--- src/rtl/pipe_ctrl_pkg.sv ---
// Shared pipeline-control types and helpers: controller state, register-zero
// constant and the register-number compare used by every hazard check.
package pipe_ctrl_pkg;

  typedef enum logic [1:0] {
    RUN      = 2'd0,
    MEM_WAIT = 2'd1,
    ABORT    = 2'd2
  } state_e;

  localparam logic [4:0] REG_ZERO = 5'd0;

  // $zero is hardwired, so a write to it never creates a dependency
  function automatic logic reg_match(input logic [4:0] a, input logic [4:0] b);
    return (a == b) && (a != REG_ZERO);
  endfunction

endpackage

--- src/rtl/sat_counter.sv ---
// Saturating up-counter with synchronous active-high clear.
module sat_counter #(
  parameter int unsigned CNT_W = 32
) (
  input  logic             clk_i,
  input  logic             reset_i,
  input  logic             inc,
  output logic [CNT_W-1:0] cnt
);

  always_ff @(posedge clk_i) begin
    if (reset_i) begin
      cnt <= '0;
    end else if (inc && (cnt != '1)) begin
      cnt <= cnt + CNT_W'(1);
    end
  end

endmodule

--- src/rtl/hazard_ctrl.sv ---
// Hazard, flush and memory-freeze controller for the 5-stage MIPS pipeline.
// Performance counters are built only when HAZARD_CTRL_PERF_EN is defined.
module hazard_ctrl
  import pipe_ctrl_pkg::*;
#(
  parameter int unsigned MEM_TIMEOUT = 16,
  parameter int unsigned CNT_W       = 32
) (
  input  logic             clk_i,
  input  logic             reset_i,
  input  logic [4:0]       rs_od5,
  input  logic [4:0]       rt_od5,
  input  logic             branch_od,
  input  logic             pc_src_od,
  input  logic [4:0]       write_reg_ex5,
  input  logic             enable_wreg_ex,
  input  logic             mem_to_reg_ex,
  input  logic [4:0]       write_reg_mem5,
  input  logic             mem_to_reg_mem,
  input  logic             dmem_req_i,
  input  logic             dmem_ack_i,
  output logic             stall_if_o,
  output logic             stall_id_o,
  output logic             flush_id_o,
  output logic             flush_ex_o,
  output logic             freeze_o,
  output logic             mem_err_o,
  output logic [CNT_W-1:0] stall_cnt_o,
  output logic [CNT_W-1:0] flush_cnt_o
);

  localparam int unsigned WAIT_W = $clog2(MEM_TIMEOUT + 1);

  state_e            state, state_d;
  logic [WAIT_W-1:0] wait_cnt, wait_cnt_d;
  logic              ex_dep, mem_dep, lwstall, brstall, hz, freeze;

  // Dependencies of the Decode sources on the EX and MEM destinations
  assign ex_dep  = reg_match(write_reg_ex5, rs_od5)  || reg_match(write_reg_ex5, rt_od5);
  assign mem_dep = reg_match(write_reg_mem5, rs_od5) || reg_match(write_reg_mem5, rt_od5);
  assign lwstall = mem_to_reg_ex && ex_dep;
  assign brstall = branch_od && ((enable_wreg_ex && ex_dep) || (mem_to_reg_mem && mem_dep));
  assign hz      = lwstall || brstall;
  assign freeze  = (state == MEM_WAIT) ||
                   ((state == RUN) && dmem_req_i && !dmem_ack_i);

  always_ff @(posedge clk_i) begin
    if (reset_i) begin
      state    <= RUN;
      wait_cnt <= '0;
    end else begin
      state    <= state_d;
      wait_cnt <= wait_cnt_d;
    end
  end

  // wait_cnt holds the number of cycles elapsed since the request cycle
  always_comb begin
    state_d    = state;
    wait_cnt_d = wait_cnt;
    case (state)
      RUN: begin
        if (dmem_req_i && !dmem_ack_i) begin
          state_d    = MEM_WAIT;
          wait_cnt_d = WAIT_W'(1);
        end
      end
      MEM_WAIT: begin
        if (dmem_ack_i) begin
          state_d    = RUN;
          wait_cnt_d = '0;
        end else begin
          wait_cnt_d = wait_cnt + WAIT_W'(1);
          if (wait_cnt == WAIT_W'(MEM_TIMEOUT - 1)) begin
            state_d = ABORT;
          end
        end
      end
      ABORT: begin
        state_d    = RUN;
        wait_cnt_d = '0;
      end
      default: begin
        state_d    = RUN;
        wait_cnt_d = '0;
      end
    endcase
  end

  // Reset flushes, freeze dominates, otherwise hazards win over a taken branch
  always_comb begin
    stall_if_o = 1'b0;
    stall_id_o = 1'b0;
    flush_id_o = 1'b0;
    flush_ex_o = 1'b0;
    freeze_o   = 1'b0;
    mem_err_o  = 1'b0;
    if (reset_i) begin
      flush_id_o = 1'b1;
      flush_ex_o = 1'b1;
    end else if (freeze) begin
      freeze_o   = 1'b1;
      stall_if_o = 1'b1;
      stall_id_o = 1'b1;
    end else begin
      stall_if_o = hz;
      stall_id_o = hz;
      flush_ex_o = hz;
      flush_id_o = pc_src_od && !hz;
      mem_err_o  = (state == ABORT);
    end
  end

`ifdef HAZARD_CTRL_PERF_EN
  sat_counter #(.CNT_W(CNT_W)) u_stall_cnt (
    .clk_i   (clk_i),
    .reset_i (reset_i),
    .inc     (stall_id_o),
    .cnt     (stall_cnt_o)
  );

  sat_counter #(.CNT_W(CNT_W)) u_flush_cnt (
    .clk_i   (clk_i),
    .reset_i (reset_i),
    .inc     (flush_id_o),
    .cnt     (flush_cnt_o)
  );
`else
  assign stall_cnt_o = '0;
  assign flush_cnt_o = '0;
`endif

endmodule

--- config.mk ---
export PLATFORM = ihp-sg13g2
export DESIGN_NAME = hazard_ctrl
export DESIGN_NICKNAME = d
export VERILOG_FILES = /design/src/rtl/pipe_ctrl_pkg.sv /design/src/rtl/sat_counter.sv /design/src/rtl/hazard_ctrl.sv
export SDC_FILE = /design/constraint.sdc
export NUM_CORES = 1
export LEC_CHECK = 0
export BUFFER_PORTS_ARGS = -buffer_cell sg13g2_buf_1
export CAP_MARGIN = 20
export CORE_MARGIN = 20
export CORE_UTILIZATION = 30
export CTS_BUF_LIST = sg13g2_buf_16
export DETAILED_ROUTE_END_ITERATION = 8
export MAX_ROUTING_LAYER = Metal4
export PLACE_DENSITY_LB_ADDON = 0.1
export SYNTH_ARGS = -nofsm -noshare
export SYNTH_HDL_FRONTEND = slang
export SYNTH_SLANG_ARGS = --single-unit
--- constraint.sdc ---
create_clock -name clk_i -period 2.2 [get_ports clk_i]
set_clock_uncertainty 0.1 [all_clocks]
set_input_delay 0.66 -clock clk_i [delete_from_list [all_inputs] [get_ports clk_i]]
set_output_delay 0.66 -clock clk_i [all_outputs]
set_load 0.05 [all_outputs]
# --- Word-level counts from Yosys, hierarchy flattened ---
# Cells that the tools add are included.
op_classes:
  n_reduce_logical: 23
  order_cmp: 0
  shifts: 0
  mul: 0
  eq_ne: 9
  n_mux: 17
  n_bitwise: 0
  div_mod_pow: 0
  add_sub_neg: 1
op_table:
  columns: ["operator", "n"]
  rows:
  - ["equality test 5 bit", 4]
  - ["logical AND 1 bit", 12]
  - ["2-to-1 mux 1 bit", 10]
  - ["2-to-1 mux 5 bit", 2]
  - ["case mux 5 bit (2 select lines)", 1]
  - ["nonzero test 5 bit", 2]
  - ["2-to-1 mux 2 bit", 3]
  - ["adder 5 x 1 -> 5 bit (second input constant)", 1]
  - ["equality test 5 x 4 -> 1 bit (second input constant)", 1]
  - ["logical OR 1 bit", 5]
  - ["case mux 2 bit (2 select lines)", 1]
  - ["inequality test 3 x 2 -> 1 bit (second input constant)", 1]
  - ["equality test 2 x 1 -> 1 bit (second input constant)", 1]
  - ["equality test 2 bit (second input constant)", 1]
  - ["zero test 1 bit", 2]
  - ["zero test 2 bit", 1]
  - ["inequality test 2 x 1 -> 1 bit (second input constant)", 1]
  - ["AND reduction 2 bit", 1]
totals:
  n_memories: 0
  input_bits: 29
  ram_bits: 0
  reg_bits: 7
  rom_bits: 0
  latchBits: 0

# --- Longest topological paths before layout ---
# Gate-level depths: netlist (run 1).
depth:
  word_depth: 11
  ltp_mapped: 7

# --- Worst setup path after synthesis (run 1) ---
# No wires, ideal clock.
synth_path:
  path_type: "in2out"
  startpoint: "input port write_reg_ex5[4]"
  endpoint: "output port stall_if_o"
  t_arrival_ns: 1.823
  path_stages: 7
  setup_slack_ns: -0.383
  required_time_ns: 1.440
  path_cell_list: "xor2_1 -> nor3_1 -> nand3_1 -> a221oi_1 -> nor2_1 -> a21oi_1 -> buf_1"
synth_via:
  elab_chain_len: 9
synth_lines:
  columns: ["item", "line", "rtl"]
  rows:
  - ["from (decl)", "hazard_ctrl.sv:15", "input logic [4:0] write_reg_ex5,"]
  - ["equality test 5 bit / nonzero test 5 bit (equally long branches)", "pipe_ctrl_pkg.sv:15", "return (a == b) && (a != REG_ZERO);"]
  - ["logical AND 1 bit", "pipe_ctrl_pkg.sv:15", null]
  - ["logical OR 1 bit (*)", "hazard_ctrl.sv:39", "assign ex_dep = reg_match(write_reg_ex5, rs_od5) || reg_match(write_reg_ex5, rt_od5);"]
  - ["logical AND 1 bit", "hazard_ctrl.sv:42", "assign brstall = branch_od && ((enable_wreg_ex && ex_dep) || (mem_to_reg_mem && mem_dep));"]
  - ["logical OR 1 bit", "hazard_ctrl.sv:42", null]
  - ["logical AND 1 bit", "hazard_ctrl.sv:42", null]
  - ["logical OR 1 bit (*)", "hazard_ctrl.sv:43", "assign hz = lwstall || brstall;"]
  - ["2-to-1 mux 1 bit (*) (2 in series)", null, null]
  - ["to (decl)", "hazard_ctrl.sv:22", "output logic stall_if_o,"]
# Every way passes the cells marked *; elsewhere a longest branch is shown, timed or not.

# --- Final worst setup path (run 1) ---
layout_path:
  startpoint: "input port rs_od5[3]"
  endpoint: "output port flush_ex_o"
layout_via:
  elab_chain_len: 9
layout_lines:
  columns: ["item", "line", "rtl"]
  rows:
  - ["from (decl)", "hazard_ctrl.sv:11", "input logic [4:0] rs_od5,"]
  - ["equality test 5 bit", "pipe_ctrl_pkg.sv:15", null]
  - ["logical AND 1 bit", "pipe_ctrl_pkg.sv:15", null]
  - ["logical OR 1 bit, on equally long branches", "hazard_ctrl.sv:39, hazard_ctrl.sv:40", null]
  - ["logical AND 1 bit", "hazard_ctrl.sv:42", null]
  - ["logical OR 1 bit", "hazard_ctrl.sv:42", null]
  - ["logical AND 1 bit", "hazard_ctrl.sv:42", null]
  - ["logical OR 1 bit (*)", "hazard_ctrl.sv:43", null]
  - ["2-to-1 mux 1 bit (*)", "hazard_ctrl.sv:101", "end else if (freeze) begin"]
  - ["2-to-1 mux 1 bit (*)", "hazard_ctrl.sv:98", "if (reset_i) begin"]
  - ["to (decl)", "hazard_ctrl.sv:25", "output logic flush_ex_o,"]
# Marked as above.

==> flow_summary.ini, run 1 <==
[drt]
drtIter0Drc = 46
viasPerCell = 3.995
ant_nets = 0
wl_per_cell_um = 22.65
vias = 863
drc = 0
drt-pass1-iter-count = 4
wirelength_um = 4893

[global_routing]
grt.total_usage_pct = 7.138
grt_pass1_vias = 903
antenna_found_initial = 0
globalRouteOverflowTotal = 0
grt_pass1_wl_um = 6804
grt_max_degree = 8

[clock_tree]
cts_buffer_depth = 2
htree_num_levels = 1
tritoncts = built
ctsRootBufferMaster = buf_16
hold_buffers = 0
cts.sinks = 7
numCtsBuffers = 3
clock_latency_ps = 120
cts.clk_slew.worst_paths_ps = 20

[timing]
hold_viol = 0
setup_viol = 4
worst_slew_pin_slew_ps = 224.6
fmax_mhz = 422.6
slew_headroom_pct = 91.04
rsz0062_at_grt = yes
fin_ws_ps = -166.3
period_minus_slack_ps = 2366
fin_crit_sh_pct = 107.6
drv_fanout = 0
finalMaxSlewViolations = 0

[logic_synthesis]
synth_area_leaders = buf_1, dfrbpq_1, xor2_1, xnor2_1, a21oi_1
synth_common_cells = buf_1, xor2_1, a21oi_1, nor3_1, xnor2_1
synth.area.mux_share_pct = 1.078
synth_ff_type = dfrbpq_1
syn_avg_cell_area_um2 = 10.72
yosys_warnings = 1
synth-xor-area-share_pct = 17.24
synth_seq_area_share_pct = 20.37
synth_area_um2 = 1684
yosys.area_share.simple_pct = 19.40
synth_cells = 157
synth_comb_area_leader = buffers and inverters
synth.largest_area_cell = buf_1
synthDominantCellAreaShare_pct = 28.88
synth_most_common_cell = buf_1
synth-seq-cells = 7
synth_compound_area_share_pct = 10.24
synthDistinctLibCells = 23

[critical_path]
worst-r2r-cell-count = 5
worstPathCellList = buf_16 > xor2_1 > nor3_2 > nand3_1 > a221oi_1 > or2_1 > a21o_1 > buf_8
worst-path-max-fanout = 2
crit-reg2reg-launch = state[1]
crit_path_start = rs_od5[3]
critPathKind = input pin to primary output
cp_data_required_time_ps = 1440
critPathLaunchType = input pin
cp_slowest_cell = a221oi_1
r2r_slack_ps = 1110
r2r-end = wait_cnt[3]
max_stage_delay_ps = 220
end_kind = primary output
arrival_ps = 1610
endpoint = flush_ex_o

[pwr]
p_per_area_nw_per_um2 = 265.1
power_frac_comb_pct = 34.4
switching_share_pct = 33.51
p_leak_uw = 0.1891
power.net_switching_uw = 220.8
cell_internal_pwr_uw = 437.9
p_seq_share_pct = 27.3
p_clk_share_pct = 38.3
vdd_drop_max_v = 0.001629

[floorplanning]
coreArea_um2 = 5343
tap_cells = 0
die_x_um = 114.9
start_util_pct = 31.51
num_io_pins = 99
dieHeight_um = 114.9
num_rows = 19
die_area_um2 = 13210

[final_layout]
fillers = 350
final_core_util_pct = 46.52
final_layout_size_suffix_gt1_share_pct = 8.333
final_nets = 246
syn_to_final_growth_pct = 47.63
antenna_cells = 0

[placement]
gp_congestion = 0.7357
preCtsSetupSlack_ps = -234.6
port-buffer-count = 34
place_hpwl_um = 4293

[hold_path]
min_path_type = register to register

[run]
cap_violations = 0

[outcome]
violations = negative setup slack
status = finished with violations
final cells by class:
class / instances / area [um^2] / area share, %
Inverter: 6 / 32.66 / 1.314
Clock inverter: 1 / 5.443 / 0.2190
Tie cell: 71 / 515.3 / 20.73
Sequential cell: 7 / 342.9 / 13.80
Timing Repair Buffer: 53 / 615.1 / 24.74
Multi-Input combinational cell: 75 / 838.3 / 33.72
Clock buffer: 3 / 136.1 / 5.474
cell families (layout without fill, tap and decap cells):
group,Yosys count,in the layout
AOI/OAI and AO/OA,18,18
xor gates and xnor gates,20,20
buffers and inverters,73,63
DFF,7,7
muxes,1,1
other,2,71
and+or+nand+nor,36,36
per-stage QoR:
stage / TNS, ps / cell area [um^2] / total power [uW] / cells / hold slack (ps)
global placement: -570.4 / 2157 / 384.2 / 211 / 159.0
detailed placement: -854.8 / 2157 / 385.7 / 211 / 157.8
finish: -597.1 / 2486 / 658.9 / 216 / 164.8
CTS: -615.5 / 2419 / 651.4 / 215 / 163.7
floorplan: -140.0 / 2217 / 363.8 / 226 / 145.7
global route: -936.8 / 2486 / 687.0 / 216 / 179.3
power by group through the flow:
| stage | Sequential, uW | Clock [uW] | Combinational (uW) |
|---|---|---|---|
| final | 180 | 252 | 227 |
| after global routing | 180 | 266 | 241 |
| after CTS | 180 | 256 | 215 |
| after detailed placement | 181 | 0 | 205 |
| after global placement | 181 | 0 | 203 |
| after floorplan | 180 | 0 | 184 |
worst max-delay path: cells and delay by family:
family          cells  cell delay (ps)
simple gates        3              340
compound gates      2              340
buf+inv             2              150
xor+xnor            1              110
sequential cells by signal, summed over array words and instances (netlist names):
| name | flops |
|---|---|
| wait_cnt | 5 |
| state | 2 |
placed cells by master, fill, tap and decap left out, drive strengths merged, types with 2 or more instances in the layout:
| master | instances |
|---|---|
| a21oi | 10 |
| and2 | 2 |
| buf | 56 |
| dfrbpq | 7 |
| inv | 7 |
| nand2 | 3 |
| nand3 | 7 |
| nor2 | 5 |
| nor3 | 8 |
| nor4 | 3 |
| o21ai | 6 |
| or2 | 4 |
| tiehi | 7 |
| tielo | 64 |
| xnor2 | 8 |
| xor2 | 12 |
per-layer routing:
| metal | GRT usage (%) | wire length (um) |
|---|---|---|
| Metal2 | 14.51 | 2961 |
| Metal3 | 6.962 | 1876 |
| Metal4 | 0 | 55 |
| Metal5 | - | 0 |
what timing repair did:
item                                    CTS  global route
resized for setup                        14             4
endpoints found under the setup margin    4             4
setup buffers                             0             1
pin swaps                                10             8
how the worst min path moves through the flow:
stage / start / endpoint / slack, ps / cells past startpoint
3_3_place_gp: state[1] / wait_cnt[0] / 160 / 1
5_1_grt: state[1] / wait_cnt[0] / 180 / 1
3_5_place_dp: state[1] / wait_cnt[0] / 160 / 1
6_report: state[1] / wait_cnt[0] / 160 / 1
2_1_floorplan: state[1] / wait_cnt[0] / 150 / 1
4_1_cts: state[1] / wait_cnt[0] / 160 / 1
(Power assumes the default switching activity.)
==> inputs of run 2 (changes only) <==
CAP_MARGIN = 40   (was 20)
SLEW_MARGIN = 10   (was unset)
TNS_END_PERCENT = 30   (was unset)
==> run 2 against run 1 <==
Effect of this change: the flow still finishes with violations (negative setup slack); global-route usage about the same; worst setup slack improved by 14 ps; first-iteration DRC count is 33% higher; critical path depth unchanged; final cell count is 0.46% higher; non-clock buffer count rose by 1; via count rose by 3.2%; sequential power is essentially flat; design area is 0.29% higher; die area unchanged; sequential share of layout area about the same.
==> flow_summary.ini, run 2 (synthesis results as in run 1) <==
[outcome]
status = finished with violations
violations = negative setup slack

[pwr]
p_seq_share_pct = 27.4
switching_share_pct = 33.26
p_per_area_nw_per_um2 = 263.6
p_leak_uw = 0.1909
fin_total_pwr_uw = 657.3
power.net_switching_uw = 218.6
cell_internal_pwr_uw = 438.4
power_frac_comb_pct = 34.8
vdd_drop_max_v = 0.001666
p_clk_share_pct = 37.9

[floorplanning]
start_util_pct = 31.51
tap_cells = 0
die_x_um = 114.9
dieHeight_um = 114.9
num_io_pins = 99
num_rows = 19
die_area_um2 = 13210
coreArea_um2 = 5343

[critical_path]
worst-path-max-fanout = 2
worst-r2r-cell-count = 5
r2r_slack_ps = 1110
cp_data_required_time_ps = 1440
end_kind = primary output
critPathKind = input pin to primary output
crit-reg2reg-launch = state[1]
r2r-end = wait_cnt[3]
arrival_ps = 1590
crit_path_start = rs_od5[4]
critPathLaunchType = input pin

[global_routing]
grt.total_usage_pct = 7.172
grt_pass1_wl_um = 6991
grt_pass1_vias = 996
globalRouteOverflowTotal = 0
grt_max_degree = 8
antenna_found_initial = 0

[hold_path]
whs_path_depth = 1
hold_path.startpoint = state[1]
min_path_type = register to register
holdPathEnd = wait_cnt[0]

[final_layout]
largest_reg_flops = 5
mostFrequentLayoutCell = tielo
antenna_cells = 0
final_layout_size_suffix_gt1_share_pct = 10.14
regMostFlops = wait_cnt
area.sequential_um2 = 342.9
syn_to_final_growth_pct = 48.06
final_nets = 247
reg_top3 = wait_cnt x5, state x2
fin_cells = 217
mostFrequentLayoutCells = tielo, buf_1, xor2_1, buf_8
multi_input_area_um2 = 840.1
finalInstanceArea_um2 = 2493
final_core_util_pct = 46.66
fillers = 342

[placement]
gp_congestion = 0.7267
place_hpwl_um = 4302
placed_cells = 212
preCtsSetupSlack_ps = -190.3
placed_area_um2 = 2156
port-buffer-count = 34

[timing]
fin_ws_ps = -151.9
fin_crit_sh_pct = 106.9
drv_fanout = 0
rsz0062_at_grt = yes
worst_slew_pin_slew_ps = 225.8
finalMaxSlewViolations = 0
fmax_mhz = 425.2
hold_viol = 0
slew_headroom_pct = 90.99
setup_viol = 4
period_minus_slack_ps = 2352

[drt]
drtIter0Drc = 61
ant_nets = 0
viasPerCell = 4.106
wirelength_um = 4978
drc = 0
wl_per_cell_um = 22.94
drt-pass1-iter-count = 4
vias = 891

[clock_tree]
tritoncts = built
numCtsBuffers = 3
htree_num_levels = 1
cts.sinks = 7
cts_buffer_depth = 2
ctsRootBufferMaster = buf_16
clock_latency_ps = 120
cts.clk_slew.worst_paths_ps = 20

[run]
cap_violations = 0
run 2: power by group through the flow:
| stage | clock network [uW] | logic, uW | registers [uW] |
|---|---|---|---|
| 4_1_cts | 251 | 213 | 180 |
| 3_5_place_dp | 0 | 204 | 181 |
| 2_1_floorplan | 0 | 183 | 180 |
| 6_report | 249 | 229 | 180 |
| 5_1_grt | 257 | 243 | 181 |
| 3_3_place_gp | 0 | 203 | 181 |
run 2: layout make-up:
type / count / area share [%]
clock buffers: 3 / 5.459
flip-flops and latches: 7 / 13.76
repair buffers: 54 / 24.89
tie cells: 71 / 20.67
clock inverters: 1 / 0.2183
inverters: 6 / 1.310
multi-input cells: 75 / 33.70
run 2: what timing repair did:
action | CTS | global route
setup buffers | 1 | 0
resized for setup | 12 | 10
pin swaps | 10 | 9
setup endpoints to repair | 4 | 4
hold endpoints to repair | 0 | 0
hold buffers | 0 | 0
run 2: how the worst max path moves through the flow:
stage | end | slack, ps | cells after the start
after detailed placement | flush_ex_o | -190 | 8
after global placement | flush_ex_o | -140 | 8
after global routing | flush_ex_o | -190 | 8
after CTS | flush_ex_o | -140 | 8
after floorplan | stall_if_o | -110 | 7
final | flush_ex_o | -150 | 8
run 2: worst max-delay path, stage by stage:
cell	delay, ps
buf_1	80
xor2_1	120
nor3_2	80
nand3_1	100
a221oi_1	200
or2_1	130
a21o_1	130
buf_8	90
run 2: routing by layer:
layer	track usage [%]	vias up	part of all wire (%)	wire length, um
Metal1	-	501	-	-
Metal2	14.40	376	63	3116
Metal3	7.131	14	36	1802
Metal4	0	0	1.2	60
Metal5	-	-	0	0
run 2: through the flow:
step                TNS, ps  hold slack, ps
finish               -483.4           165.4
global route         -680.4           185.3
CTS                  -485.0           166.7
detailed placement   -662.6           162.6
global placement     -494.7           162.6
floorplan            -171.9           145.7
